===== src/rtl/uc_pkg.sv =====
// Shared encodings for the multicycle RV32I control unit:
// FSM states, ALU codes, opcodes and datapath select values.
package uc_pkg;

    typedef enum logic [2:0] {
        S_FETCH  = 3'd0,
        S_DECODE = 3'd1,
        S_EXEC   = 3'd2,
        S_MEM    = 3'd3,
        S_WB     = 3'd4,
        S_TRAP   = 3'd5
    } uc_state_t;

    localparam logic [3:0] ALU_ADD    = 4'b0000;
    localparam logic [3:0] ALU_SUB    = 4'b0111;
    localparam logic [3:0] ALU_SLT    = 4'b0100;
    localparam logic [3:0] ALU_SLTU   = 4'b1100;
    localparam logic [3:0] ALU_AND    = 4'b0010;
    localparam logic [3:0] ALU_OR     = 4'b0001;
    localparam logic [3:0] ALU_XOR    = 4'b1001;
    localparam logic [3:0] ALU_PASS_B = 4'b0110;
    localparam logic [3:0] ALU_SLL    = 4'b1000;
    localparam logic [3:0] ALU_SRL    = 4'b1010;
    localparam logic [3:0] ALU_SRA    = 4'b1110;
    localparam logic [3:0] ALU_GE     = 4'b1011;

    localparam logic [6:0] OP_R      = 7'b0110011;
    localparam logic [6:0] OP_IMM    = 7'b0010011;
    localparam logic [6:0] OP_LOAD   = 7'b0000011;
    localparam logic [6:0] OP_STORE  = 7'b0100011;
    localparam logic [6:0] OP_BRANCH = 7'b1100011;
    localparam logic [6:0] OP_LUI    = 7'b0110111;
    localparam logic [6:0] OP_AUIPC  = 7'b0010111;
    localparam logic [6:0] OP_JAL    = 7'b1101111;
    localparam logic [6:0] OP_JALR   = 7'b1100111;

    localparam logic [1:0] PC_SRC_SEQ = 2'b00;
    localparam logic [1:0] PC_SRC_REL = 2'b01;
    localparam logic [1:0] PC_SRC_REG = 2'b10;

    localparam logic [1:0] WB_ALU = 2'b00;
    localparam logic [1:0] WB_MEM = 2'b01;
    localparam logic [1:0] WB_PC4 = 2'b10;

    localparam logic [2:0] IMM_I = 3'd0;
    localparam logic [2:0] IMM_S = 3'd1;
    localparam logic [2:0] IMM_B = 3'd2;
    localparam logic [2:0] IMM_U = 3'd3;
    localparam logic [2:0] IMM_J = 3'd4;

    // alt selects SUB for funct3=000 and SRA for funct3=101
    function automatic logic [3:0] f3_alu(input logic [2:0] f3,
                                          input logic alt);
        logic [3:0] r;
        case (f3)
            3'b000:  r = alt ? ALU_SUB : ALU_ADD;
            3'b001:  r = ALU_SLL;
            3'b010:  r = ALU_SLT;
            3'b011:  r = ALU_SLTU;
            3'b100:  r = ALU_XOR;
            3'b101:  r = alt ? ALU_SRA : ALU_SRL;
            3'b110:  r = ALU_OR;
            default: r = ALU_AND;
        endcase
        return r;
    endfunction

endpackage


===== src/rtl/alu_decoder.sv =====
// Combinational opcode/funct3/funct7[5] decode into the 4-bit
// ALU operation code plus a legality flag for the FSM.
module alu_decoder
    import uc_pkg::*;
(
    input  logic [6:0] i_opcode,
    input  logic [2:0] i_funct3,
    input  logic       i_funct7b5,
    output logic [3:0] o_alu_ctrl,
    output logic       o_legal
);

    logic w_is_sr;
    assign w_is_sr = (i_funct3 == 3'b101);

    always_comb begin
        o_alu_ctrl = ALU_ADD;
        o_legal    = 1'b0;
        case (i_opcode)
            OP_R: begin
                o_alu_ctrl = f3_alu(i_funct3, i_funct7b5);
                o_legal    = !i_funct7b5 || i_funct3 == 3'b000 || w_is_sr;
            end
            OP_IMM: begin
                // instr[30] only matters for the shift-right pair
                o_alu_ctrl = f3_alu(i_funct3, i_funct7b5 && w_is_sr);
                o_legal    = (i_funct3 != 3'b001) || !i_funct7b5;
            end
            OP_LOAD: begin
                o_legal = (i_funct3 != 3'b011) && (i_funct3[2:1] != 2'b11);
            end
            OP_STORE: begin
                o_legal = !i_funct3[2] && (i_funct3 != 3'b011);
            end
            OP_BRANCH: begin
                o_legal = (i_funct3[2:1] != 2'b01);
                case (i_funct3)
                    3'b000, 3'b001: o_alu_ctrl = ALU_SUB;
                    3'b100:         o_alu_ctrl = ALU_SLT;
                    3'b101:         o_alu_ctrl = ALU_GE;
                    default:        o_alu_ctrl = ALU_SLTU;
                endcase
            end
            OP_LUI: begin
                o_alu_ctrl = ALU_PASS_B;
                o_legal    = 1'b1;
            end
            OP_AUIPC, OP_JAL: begin
                o_legal = 1'b1;
            end
            OP_JALR: begin
                o_legal = (i_funct3 == 3'b000);
            end
            default: begin
                o_legal = 1'b0;
            end
        endcase
    end

endmodule


===== src/rtl/unidad_control_multiciclo.sv =====
// Multicycle RV32I control FSM: FETCH/DECODE/EXEC/MEM/WB(/TRAP).
// Define UC_TRAP_EN to trap on illegal instructions; else they run as NOPs.
module unidad_control_multiciclo
    import uc_pkg::*;
(
    input  logic        CLK,
    input  logic        RST_N,
    input  logic [31:0] INSTR,
    input  logic        ZERO,
    input  logic        MEM_READY,
    output logic        MEM_REQ,
    output logic        MEM_WE,
    output logic        MEM_ADDR_SEL,
    output logic        IR_WRITE,
    output logic        PC_WRITE,
    output logic [1:0]  PC_SRC,
    output logic        ALU_SRC_A,
    output logic        ALU_SRC_B,
    output logic [2:0]  IMM_SEL,
    output logic [3:0]  ALU_CONTROL,
    output logic        REG_WRITE,
    output logic [1:0]  WB_SEL,
    output logic        ILLEGAL
);

    uc_state_t  r_state;
    uc_state_t  w_next;
    logic [6:0] r_opcode;
    logic [2:0] r_funct3;
    logic       r_funct7b5;
    logic       r_nop;

    logic [6:0] w_op;
    logic [2:0] w_f3;
    logic       w_f7b5;
    logic [3:0] w_alu;
    logic       w_legal;
    logic       w_unused_instr;

    // DECODE judges the live bus; later states use the registered copy
    assign w_op   = (r_state == S_DECODE) ? INSTR[6:0]   : r_opcode;
    assign w_f3   = (r_state == S_DECODE) ? INSTR[14:12] : r_funct3;
    assign w_f7b5 = (r_state == S_DECODE) ? INSTR[30]    : r_funct7b5;
    assign w_unused_instr = ^{INSTR[31], INSTR[29:15], INSTR[11:7]};

    alu_decoder u_alu_dec (
        .i_opcode   (w_op),
        .i_funct3   (w_f3),
        .i_funct7b5 (w_f7b5),
        .o_alu_ctrl (w_alu),
        .o_legal    (w_legal)
    );

    logic w_is_load;
    logic w_is_store;
    logic w_is_br;
    logic w_is_jal;
    logic w_is_jalr;
    logic w_taken;
    logic w_drive;

    assign w_is_load  = (r_opcode == OP_LOAD);
    assign w_is_store = (r_opcode == OP_STORE);
    assign w_is_br    = (r_opcode == OP_BRANCH);
    assign w_is_jal   = (r_opcode == OP_JAL);
    assign w_is_jalr  = (r_opcode == OP_JALR);
    assign w_taken    = (r_funct3 == 3'b000 || r_funct3 == 3'b111)
                        ? ZERO : !ZERO;

    assign w_drive = RST_N && !r_nop &&
                     (r_state == S_EXEC || r_state == S_MEM ||
                      r_state == S_WB);

    always_comb begin
        ALU_SRC_A   = 1'b0;
        ALU_SRC_B   = 1'b0;
        IMM_SEL     = IMM_I;
        ALU_CONTROL = ALU_ADD;
        if (w_drive) begin
            ALU_SRC_A   = (r_opcode == OP_AUIPC) || w_is_jal;
            ALU_SRC_B   = !((r_opcode == OP_R) || w_is_br);
            ALU_CONTROL = w_alu;
            unique case (1'b1)
                w_is_store:                 IMM_SEL = IMM_S;
                w_is_br:                    IMM_SEL = IMM_B;
                r_opcode == OP_LUI,
                r_opcode == OP_AUIPC:       IMM_SEL = IMM_U;
                w_is_jal:                   IMM_SEL = IMM_J;
                default:                    IMM_SEL = IMM_I;
            endcase
        end
    end

    always_comb begin
        w_next       = r_state;
        MEM_REQ      = 1'b0;
        MEM_WE       = 1'b0;
        MEM_ADDR_SEL = 1'b0;
        IR_WRITE     = 1'b0;
        PC_WRITE     = 1'b0;
        PC_SRC       = PC_SRC_SEQ;
        REG_WRITE    = 1'b0;
        WB_SEL       = WB_ALU;
        if (!RST_N) begin
            w_next = S_FETCH;
        end else begin
            case (r_state)
                S_FETCH: begin
                    MEM_REQ = 1'b1;
                    if (MEM_READY) begin
                        IR_WRITE = 1'b1;
                        w_next   = S_DECODE;
                    end
                end
                S_DECODE: begin
                    if (w_legal) begin
                        w_next = S_EXEC;
                    end else begin
`ifdef UC_TRAP_EN
                        w_next = S_TRAP;
`else
                        w_next = S_WB;
`endif
                    end
                end
                S_EXEC: begin
                    if (w_is_br) begin
                        PC_WRITE = 1'b1;
                        PC_SRC   = w_taken ? PC_SRC_REL : PC_SRC_SEQ;
                        w_next   = S_FETCH;
                    end else if (w_is_load || w_is_store) begin
                        w_next = S_MEM;
                    end else begin
                        w_next = S_WB;
                    end
                end
                S_MEM: begin
                    MEM_REQ      = 1'b1;
                    MEM_ADDR_SEL = 1'b1;
                    MEM_WE       = w_is_store;
                    if (MEM_READY) begin
                        if (w_is_store) begin
                            PC_WRITE = 1'b1;
                            w_next   = S_FETCH;
                        end else begin
                            w_next = S_WB;
                        end
                    end
                end
                S_WB: begin
                    PC_WRITE = 1'b1;
                    w_next   = S_FETCH;
                    if (!r_nop) begin
                        REG_WRITE = 1'b1;
                        if (w_is_load)
                            WB_SEL = WB_MEM;
                        else if (w_is_jal || w_is_jalr)
                            WB_SEL = WB_PC4;
                        if (w_is_jal)
                            PC_SRC = PC_SRC_REL;
                        else if (w_is_jalr)
                            PC_SRC = PC_SRC_REG;
                    end
                end
                S_TRAP: begin
                    w_next = S_TRAP;
                end
                default: begin
                    w_next = S_FETCH;
                end
            endcase
        end
    end

`ifdef UC_TRAP_EN
    logic r_illegal;
    assign ILLEGAL = r_illegal && RST_N;
`else
    assign ILLEGAL = 1'b0;
`endif

    always_ff @(posedge CLK) begin
        if (!RST_N) begin
            r_state    <= S_FETCH;
            r_opcode   <= '0;
            r_funct3   <= '0;
            r_funct7b5 <= 1'b0;
            r_nop      <= 1'b0;
`ifdef UC_TRAP_EN
            r_illegal  <= 1'b0;
`endif
        end else begin
            r_state <= w_next;
            if (r_state == S_DECODE) begin
                r_opcode   <= INSTR[6:0];
                r_funct3   <= INSTR[14:12];
                r_funct7b5 <= INSTR[30];
                r_nop      <= !w_legal;
`ifdef UC_TRAP_EN
                if (!w_legal)
                    r_illegal <= 1'b1;
`endif
            end
        end
    end

endmodule


===== config.mk =====
export PLATFORM = asap7
export DESIGN_NAME = unidad_control_multiciclo
export DESIGN_NICKNAME = d
export VERILOG_FILES = /design/src/rtl/uc_pkg.sv /design/src/rtl/alu_decoder.sv /design/src/rtl/unidad_control_multiciclo.sv
export SDC_FILE = /design/constraint.sdc
export NUM_CORES = 1
export LEC_CHECK = 0
export BUFFER_PORTS_ARGS = -buffer_cell BUFx3_ASAP7_75t_R
export CORE_ASPECT_RATIO = 0.6
export CORE_MARGIN = 1.5
export CORE_UTILIZATION = 30
export CORNER = TC
export CTS_CLUSTER_DIAMETER = 40
export DETAILED_ROUTE_END_ITERATION = 12
export SETUP_SLACK_MARGIN = 2.0
export SYNTH_ARGS = -nofsm -noshare
export SYNTH_HDL_FRONTEND = slang
export SYNTH_HIERARCHICAL = 1
export SYNTH_MINIMUM_KEEP_SIZE = 0
export SYNTH_SLANG_ARGS = --single-unit

===== constraint.sdc =====
# times in ps, capacitances in fF
create_clock -name CLK -period 1205 [get_ports CLK]
set_input_delay 60.25 -clock CLK [delete_from_list [all_inputs] [get_ports CLK]]
set_output_delay 60.25 -clock CLK [all_outputs]
set_load 3 [all_outputs]

==> run metrics, run 1 <==
status complete, no violations; Tcrit/Tclk final between 40 and 50%; Worst-Skew Late Latency 50 ps; area of the die 134 µm²; Design Power 0.0441 mW; top cells by area, synth DFFHQNx1, AND2x2, OA21x2, NAND2x1, AND2x4; RSZ-0062 raised after global routing no; Detailed Routing Iterations Pass 1 3; worst-case clock buffer depth 2; number of CTS-inserted buffers 3; Post CTS Setup Buffer Count 0; P_sw 0.0150 mW; # resized after CTS 0; input/output buffers 33; startpoint types register; Worst Tran Pin Value 100 ps; top_reg_cell synth DFFHQNx1; detailed-route wire length per cell 1.82 µm; family with the most delay on the worst path simple AND/OR/NAND/NOR gates; largest net degree at the start of global routing 24; combinational share of power 36.4%; Clock Skew roughly 2.1 ps; most common cell in the netlist AND2x2; Tot GR Track Use roughly 4.4%; Seq/Total Area, Yosys 20.2%; min cycle time layout approximately 540 ps; syn avg cell area between 0.1 and 0.15 µm²; first-pass GRT wire length 756 µm; DR vias/cell roughly 6.8; Final Hold Fails 0; worst setup path category reg2out; via count roughly 1800; NumNets Final around 250; share of the synthesized area in the top cell type 20.2%; fraction of layout cells with a size suffix above 1 48.4%; storage element area ~4.4 µm²; Initial DRC Count 112; Hold Path Class in2reg; Max VDD drop 0.824 mV; hold_buf cts 0; core area slightly below 70 µm²; H-tree level count 1; Routed Antenna Nets 0; #FFs+latches synth 15; die height 9.57 µm; Yosys cell types 35; most instantiated cells after synthesis AND2x2, INVx1, NAND2x1, OA21x2, DFFHQNx1; Slew Viols, Final 0; detailed placement HPWL 386 µm; crit-path cells INVx1, OR3x2, NAND2x1, OA21x2, NOR3x1, AND5x1, OA21x2, OR3x2, AND2x2, BUFx3; routing usage on M3 6.22%; vias in the first global route 1549; Max-Cap Viols 0; CP Max Fanout 23; fmax about 1800 MHz; syn_nets around 230; WP buf/inv 2; total grt overflow 0; initial core utilization between 30% and 40%; Clk pwr share 23.4%; GR Layer Usage M2 12.2%; row count 23; Post-synth ARST share 0%; gp weighted congestion 0.522; ant diodes 0; Post-Place Worst Slack just over 700 ps; GRT M4 Usage 1.90%; Final WS setup 663 ps; Horiz. Die Dim 14.0 µm; Slew HR 68.7%; cell taking the most area after synthesis DFFHQNx1; register share of total power 40.2%; global route hottest layer M2; clock slew at reported path FFs 19 ps; required time worst endpoint 1145 ps; Syn Inst Count 192; FILL cells 349; leak pwr 25.1 nW; Critical Path End Type primary output; crit-path max cell delay roughly 84 ps; CTS tree built; total negative slack 0 ps; slowest library cell on the worst path DFFHQNx1; Post-Route WL 476 µm; Root Buffer Master BUFx4; Int Power 0.0291 mW; Data arrival, critical path slightly below 500 ps; Area growth, synth to finish 14.4%; Sw Ratio between 30% and 40%; final setup fails 0; I/O pin total 56; synthesized cell area approximately 22 µm²; DRC viols 0; multi-input logic area 14.7 µm²; Clock Sinks 15; yosys warns 33; PD cells 1780 mW/mm²
kinds of logic after synthesis:
family	Yosys count	synth area share [%]
AOI/OAI and AO/OA	41	20.9
xor gates and xnor gates	4	3.04
buffers and inverters	35	11.7
DFF	15	20.2
other	1	0.202
and+or+nand+nor	96	44.0
cell type report:
class | count | area share (%)
multi-input combinational | 141 | 59.4
sequential | 15 | 17.7
timing repair buffer | 33 | 11.7
tap | 46 | 5.43
inverter | 21 | 4.13
clock buffer | 4 | 1.53
tie | 1 | 0.177
stage by stage:
step | hold slack (ps) | instance area (µm²) | utilization (%) | std cells
final | 46.3 | 24.7 | 36.5 | 261
after global routing | 45.7 | 24.7 | 36.5 | 261
after CTS | 44.6 | 24.7 | 36.5 | 261
after detailed placement | 77.4 | 24.3 | 35.9 | 257
after global placement | 77.4 | 24.3 | 35.9 | 257
after floorplan | 73.7 | 21.6 | - | 192
path summary, 6_finish.rpt:
kind	start	end	slack (ps)	cells past startpoint
worst min-delay path	MEM_READY	r_state[1]$_SDFFE_PN0P_	46	3
worst max register to register	r_state[1]$_SDFFE_PN0P_	r_state[2]$_SDFFE_PN0P_	742	12
worst min register to register	r_nop$_SDFFE_PN0P_	r_nop$_SDFFE_PN0P_	77	2
worst max-delay path	r_state[1]$_SDFFE_PN0P_	ALU_CONTROL[1]	663	10
flip-flops by register name, indices dropped and copies added, names as in the netlist:
name        flops
r_funct3        3
r_nop           1
r_funct7b5      1
r_state         3
r_opcode        7
tightest hold or removal path, stage by stage:
cell and delay (ps):
BUFx3 16, INVx1 9, AO32x1 24
power by group through the flow:
stage,Clock (mW),Sequential [mW],Combinational [mW]
3_5_place_dp,0,0.0183,0.0160
5_1_grt,0.0109,0.0178,0.0168
2_1_floorplan,0,0.0175,0.0157
6_report,0.0103,0.0177,0.0161
4_1_cts,0.0105,0.0177,0.0160
3_3_place_gp,0,0.0183,0.0160
cell usage in the layout (no fill, tap or decap):
cell type	n
AO31x2	1
AO221x2	2
XNOR2x2	2
INVx2	1
AND2x4	9
AND2x2	24
OR2x2	1
TIELOx1	1
NOR3x1	1
NOR2x1	6
DFFHQNx1	15
AO21x2	1
AO32x1	4
AND4x1	7
INVx1	18
BUFx3	33
AO221x1	2
AND5x1	10
OAI21x1	2
AO21x1	9
BUFx2	1
OR5x1	1
BUFx4	3
OA21x2	18
OR3x1	3
XOR2x2	1
INVx4	2
XNOR2x1	1
NAND2x1	18
OR4x1	3
OA211x2	2
AND3x1	10
OR3x2	3
layer usage:
metal	routed length [µm]	up-vias
M1	-	712
M2	235	941
M3	178	116
M4	47	16
M5	15	0
M6	0	0
M7	0	-
Power figures use the tool's default switching activity.
==> inputs of run 2 (changes only) <==
- clock period: 1205 -> 480 ps (I/O delays scaled with it)
==> run 2 against run 1 <==
Via count shrank 2.3%. Global-route usage about the same. Sequential share of layout area down 0.30 points. Cell count increased by 1.1%. Clock-buffer cell count stayed put. Sequential power grew 150%. Utilization up 0.62 points. Cell area up 1.7%. Total power increased to 2.7 times the previous value. First-iteration DRC count fell by 41%. Critical endpoint unchanged.
==> run metrics, run 2 (synthesis results as in run 1) <==
Worst Reg-to-Reg Cells 12 (unchanged); Max-Cap Viols 0 (unchanged); Clk pwr share 28.0% (+4.6 points); first-pass GRT wire length 755 µm (-0.13%); area of the die 134 µm² (unchanged); multi-input logic area 14.7 µm² (+0.20%); DRC viols 0 (unchanged); Routed Antenna Nets 0 (unchanged); Horiz. Die Dim 14.0 µm (unchanged); Tot GR Track Use 4.36% (-0.0064 points); max reg flops 7 (unchanged); hold_buf cts 0 (unchanged); Sw Ratio 32.2% (-1.7 points); leak pwr 26.0 nW (+3.4%); ant diodes 0 (unchanged); combinational share of power 35.0% (-1.4 points); commonest non-fill, non-tap cell in the layout BUFx3; hold_ws 7.90 ps (-38.4 ps); min cycle time layout 463 ps; # resized after CTS 0 (unchanged); Slew HR 78.5% (+9.8 points); fmax 2160 MHz; initial core utilization 31.9% (unchanged); total grt overflow 0 (unchanged); Root Buffer Master BUFx4; Most Frequent Cell on Critical Path OA21x2; worst hold stages 3 (unchanged); crit-path cells INVx4, OR3x4, NAND2x1, OA21x2, NOR3x1, AND5x1, OA21x2, OR3x2, AND2x2, BUFx3; CTS tree built; status complete, no violations; Slew Viols, Final 0 (unchanged); row count 23 (unchanged); die height 9.57 µm (unchanged); total negative slack 0 ps (unchanged); RSZ-0062 raised after global routing no; detailed placement HPWL 380 µm (-1.5%); flop2flop setup slack 64 ps (-678 ps); Worst-Skew Late Latency 51 ps (about the same); Worst Tran Pin Value 68.9 ps (-31.4 ps); Final Hold Fails 0 (unchanged); most flop-heavy register r_opcode; Int Power 0.0801 mW (+180%); Max VDD drop 2.15 mV (+160%); Post CTS Setup Buffer Count 0 (unchanged); fraction of layout cells with a size suffix above 1 49.1% (+0.71 points); final setup fails 0 (unchanged); register share of total power 37.1% (-3.1 points); family with the most delay on the worst path simple AND/OR/NAND/NOR gates; clock slew at reported path FFs 20 ps (about the same); Clock Sinks 15 (unchanged); detailed-route wire length per cell 1.80 µm (-1.3%); WHS Endpoint r_state[1]$_SDFFE_PN0P_; DP Area 24.6 µm² (+1.1%); number of CTS-inserted buffers 3 (unchanged); worst setup path category reg2out; Critical Path End Type primary output; utilization after layout 37.1% (+0.62 points); via count 1744 (-2.3%); input/output buffers 33 (unchanged); Hold Path Class in2reg; I/O pin total 56 (unchanged); top flop regs r_opcode x7, r_funct3 x3, r_state x3; worst-case clock buffer depth 2 (unchanged); core area 67.7 µm² (unchanged); Tcrit/Tclk final slightly below 100%; required time worst endpoint 456 ps (-689 ps); vias in the first global route 1512 (-2.4%); WP buf/inv 2 (unchanged); Initial DRC Count 66 (-41%); crit-path max cell delay 72 ps (-12 ps); P_sw 0.0380 mW (+150%); PD cells 4700 mW/mm² (+160%); CP Max Fanout 23 (unchanged); Data arrival, critical path 439 ps (-43 ps); storage element area 4.37 µm² (unchanged); R2R Path End r_state[2]$_SDFFE_PN0P_; NumNets Final 255 (+1.2%); slowest library cell on the worst path OR3x4; DR vias/cell 6.61 (-3.4%); H-tree level count 1 (unchanged); startpoint types register; Clock Skew 2.31 ps (+0.232 ps); gp weighted congestion 0.523 (+0.11%); R2R Path Start r_state[2]$_SDFFE_PN0P_; HP Start MEM_READY; Post-Route WL 475 µm (-0.21%); FILL cells 325 (-6.9%); largest net degree at the start of global routing 24 (unchanged); Area growth, synth to finish 16.3%; fin area 25.1 µm² (+1.7%); Detailed Routing Iterations Pass 1 3 (unchanged); most frequent cells in the layout BUFx3, AND2x2, INVx1, NAND2x1, OA21x2
run 2: power by group through the flow:
stage | Sequential [mW] | Combinational [mW] | Clock (mW)
finish | 0.0438 | 0.0413 | 0.0331
global route | 0.0440 | 0.0434 | 0.0348
CTS | 0.0438 | 0.0413 | 0.0335
detailed placement | 0.0453 | 0.0412 | 0
global placement | 0.0453 | 0.0412 | 0
floorplan | 0.0440 | 0.0394 | 0
run 2: routing by layer:
layer,global-route usage (%),wire (µm),vias to the layer above
M1,-,-,719
M2,12.4,249,888
M3,6.12,170,119
M4,2.13,44,18
M5,0.667,11,0
M6,0,0,0
M7,0,0,-
run 2: through the flow:
stage                     instances  setup slack, ps  power, mW
final                           264             17.0      0.118
after global routing            264             6.27      0.122
after CTS                       264             12.0      0.119
after detailed placement        260             53.6     0.0864
after global placement          260             52.5     0.0865
after floorplan                 192             75.5     0.0835
run 2: worst min-delay path: cells and delay by family:
| family | cells | cell delay [ps] |
|---|---|---|
| buf+inv | 2 | 25 |
| compound gates | 1 | 24 |
run 2: how the worst max path moves through the flow:
stage                                  from                      end  slack, ps  cells past startpoint
CTS                 r_state[2]$_SDFFE_PN0P_           ALU_CONTROL[1]         12                     10
finish              r_state[2]$_SDFFE_PN0P_           ALU_CONTROL[1]         17                     10
global route        r_state[2]$_SDFFE_PN0P_           ALU_CONTROL[1]          6                     10
floorplan           r_state[2]$_SDFFE_PN0P_  r_state[2]$_SDFFE_PN0P_         75                     15
global placement    r_state[2]$_SDFFE_PN0P_  r_state[2]$_SDFFE_PN0P_         53                     12
detailed placement  r_state[2]$_SDFFE_PN0P_  r_state[2]$_SDFFE_PN0P_         54                     12
run 2: layout make-up:
cell class	count	share of cell area (%)
inverter	21	4.06
tie	1	0.174
sequential	15	17.4
multi-input combinational	141	58.5
tap	46	5.34
clock buffer	4	2.03
timing repair buffer	36	12.5
==> inputs of run 3 (changes only) <==
==> constraint.sdc (replaced) <==
# times in ps, capacitances in fF
create_clock -name CLK -period 480 [get_ports CLK]
set_input_delay 96 -clock CLK [delete_from_list [all_inputs] [get_ports CLK]]
set_output_delay 96 -clock CLK [all_outputs]
set_load 3 [all_outputs]
==> run 3 against run 2 <==
The flow now finishes with violations (setup timing). Clock-buffer cell count did not move. Non-clock buffer count rose by 22. Fmax fell by 7.2%. Global-route usage rose by 0.43 points. Utilization rose by 4.5 points. Die area did not move. Cell count rose by 8.3%. Sequential share of layout area fell by 1.9 points. Clock skew rose by 0.44 ps. Register-to-register slack improved by 2 ps. Critical endpoint is now ALU_CONTROL[3]. Largest power group is now combinational logic.
==> run metrics, run 3 (synthesis results as in run 1) <==
status finished with violations; failing checks setup timing; RSZ-0062 raised after global routing yes; Horiz. Die Dim 14.0 µm (unchanged); Worst-Skew Late Latency 51 ps (about the same); Tot GR Track Use 4.79% (+0.43 points); Sw Ratio 30.0% (-2.2 points); M2 WL 256 µm (+2.8%); combinational share of power 37.1% (+2.1 points); Hold Path Class in2reg; Post-Place Worst Slack 11.0 ps (-42.6 ps); FILL cells 360 (+11%); Clk pwr share 32.1% (+4.1 points); CTS tree built; multi-input logic area 15.2 µm² (+3.2%); commonest non-fill, non-tap cell in the layout BUFx3; I/O pin total 56 (unchanged); hold_buf cts 0 (unchanged); Worst Reg-to-Reg Cells 14 (+2); Clock Skew 2.75 ps (+0.437 ps); Int Power 0.0999 mW (+25%); NumNets Final 277 (+8.6%); total grt overflow 0 (unchanged); final setup fails 4 (+4); R2R Path Start r_state[2]$_SDFFE_PN0P_; die height 9.57 µm (unchanged); initial core utilization 31.9% (unchanged); core area 67.7 µm² (unchanged); H-tree level count 1 (unchanged); register share of total power 30.8% (-6.3 points); Worst Tran Pin Value 72.8 ps (+3.89 ps); DR WL M4 54 µm (+23%); worst-case clock buffer depth 2 (unchanged); most frequent cells in the layout BUFx3, AND2x2, OA21x2; WHS Endpoint r_state[1]$_SDFFE_PN0P_; CP Max Fanout 7 (-70%); Tcrit/Tclk final 104% (+7.4 points); total negative slack -65.7 ps (-65.7 ps); detailed-route wire length per cell 1.83 µm (+1.8%); top flop regs r_opcode x7, r_funct3 x3, r_state x3; DR vias/cell 6.51 (-1.4%); most flop-heavy register r_opcode; storage element area 4.37 µm² (unchanged); flop2flop setup slack 65 ps (+2 ps); Clock Sinks 15 (unchanged); first-pass GRT wire length 824 µm (+9.1%); Data arrival, critical path 403 ps (-36 ps); slowest library cell on the worst path DFFHQNx1; required time worst endpoint 384 ps (-72 ps); row count 23 (unchanged); PD cells 5070 mW/mm² (+7.7%); fmax 2010 MHz (-7.2%); Final Hold Fails 0 (unchanged); fraction of layout cells with a size suffix above 1 57.1% (+8.0 points); min cycle time layout 499 ps (+35.7 ps); M3 WL 199 µm (+17%); number of CTS-inserted buffers 3 (unchanged); input/output buffers 33 (unchanged); ant diodes 0 (unchanged); Max-Cap Viols 0 (unchanged); Root Buffer Master BUFx4; clock slew at reported path FFs 21 ps (about the same); R2R Path End r_state[2]$_SDFFE_PN0P_; Slew Viols, Final 0 (unchanged); leak pwr 31.0 nW (+19%); HP Start MEM_READY; Max VDD drop 2.53 mV (+17%); Slew HR 77.3% (-1.2 points); vias in the first global route 1678 (+11%); Initial DRC Count 42 (-36%); startpoint types register; area of the die 134 µm² (unchanged); gp weighted congestion 0.524 (+0.19%); worst setup path category reg2out; Design Power 0.143 mW (+21%); P_sw 0.0427 mW (+12%); Post-Route WL 524 µm (+10%); largest net degree at the start of global routing 23 (-4.2%); crit-path max cell delay 66 ps (-6 ps); Final WS setup -18.7 ps (-35.7 ps); Routed Antenna Nets 0 (unchanged); Critical Path End Type primary output; Detailed Routing Iterations Pass 1 3 (unchanged); via count 1863 (+6.8%); worst hold stages 3 (unchanged); max reg flops 7 (unchanged); detailed placement HPWL 387 µm (+1.6%); crit-path cells INVx4, OR3x2, BUFx6f, NAND2x2, OA21x2, AND2x4, AND4x2, AND2x2, AO221x2, AND2x2, BUFx6f; DRC viols 0 (unchanged); Area growth, synth to finish 30.4%
[run 3: cell types whose count changed in the layout (fill, tap and decap cells not counted), moves of 2 or more]
cell	delta
BUFx3	+15
BUFx6f	+6
AND2x2	-2
AND2x4	+2
INVx1	-2
INVx2	+2
NAND2x1	-2
NAND2x2	+2
[run 3: area by class of cell]
| cell class | count | area share (%) |
|---|---|---|
| Tie cell | 1 | 0.155 |
| Sequential cell | 15 | 15.5 |
| Inverter | 21 | 3.73 |
| Tap cell | 46 | 4.76 |
| Timing Repair Buffer | 58 | 19.4 |
| Multi-Input combinational cell | 141 | 53.8 |
| Clock buffer | 4 | 2.64 |
[run 3: stage by stage]
| step | cell area, µm² | hold WS [ps] | cells | utilization, % |
|---|---|---|---|---|
| after floorplan | 21.6 | 73.7 | 192 | - |
| after CTS | 27.5 | 77.7 | 282 | 40.6 |
| after global placement | 24.8 | 81.1 | 262 | 36.6 |
| final | 28.2 | 78.7 | 286 | 41.6 |
| after global routing | 28.2 | 78.1 | 286 | 41.6 |
| after detailed placement | 24.8 | 81.4 | 262 | 36.6 |
[run 3: what timing repair did]
| action | 4_1_cts | 5_1_grt |
|---|---|---|
| gates resized for setup | 14 | 6 |
| setup buffers | 15 | 4 |
| gates cloned | 1 | 0 |
| pin swaps | 8 | 7 |
| setup endpoints to repair | 4 | 4 |
[run 3: worst max-delay path, delay by kind of cell, from the launching register on]
| kind | cells | cell delay [ps] |
|---|---|---|
| buffers and inverters | 3 | 58 |
| AND/OR/NAND/NOR | 6 | 168 |
| flip-flops | 1 | 66 |
| AO/OA/AOI/OAI | 2 | 56 |
[run 3: worst max-delay path by stage]
stage	start	end	cells past startpoint
final	r_state[2]$_SDFFE_PN0P_	ALU_CONTROL[3]	11
after floorplan	r_state[2]$_SDFFE_PN0P_	ALU_CONTROL[1]	12
after global routing	r_state[2]$_SDFFE_PN0P_	ALU_CONTROL[3]	11
after detailed placement	r_state[2]$_SDFFE_PN0P_	ALU_CONTROL[1]	11
after global placement	r_state[2]$_SDFFE_PN0P_	ALU_CONTROL[1]	11
after CTS	r_state[2]$_SDFFE_PN0P_	ALU_CONTROL[3]	11
[run 3: metal layers]
layer,GRT usage (%),up-vias,part of all wire [%]
M1,-,763,-
M2,13.5,972,49
M3,6.93,110,38
M4,2.04,18,10
M5,0.889,0,2.7
M6,0,0,0
M7,0,-,0
[run 3: power groups by stage]
| stage | Combinational (mW) | Clock, mW | Sequential, mW |
|---|---|---|---|
| final | 0.0530 | 0.0458 | 0.0439 |
| after global routing | 0.0552 | 0.0474 | 0.0442 |
| after CTS | 0.0496 | 0.0462 | 0.0438 |
| after detailed placement | 0.0417 | 0 | 0.0453 |
| after global placement | 0.0417 | 0 | 0.0453 |
| after floorplan | 0.0394 | 0 | 0.0440 |
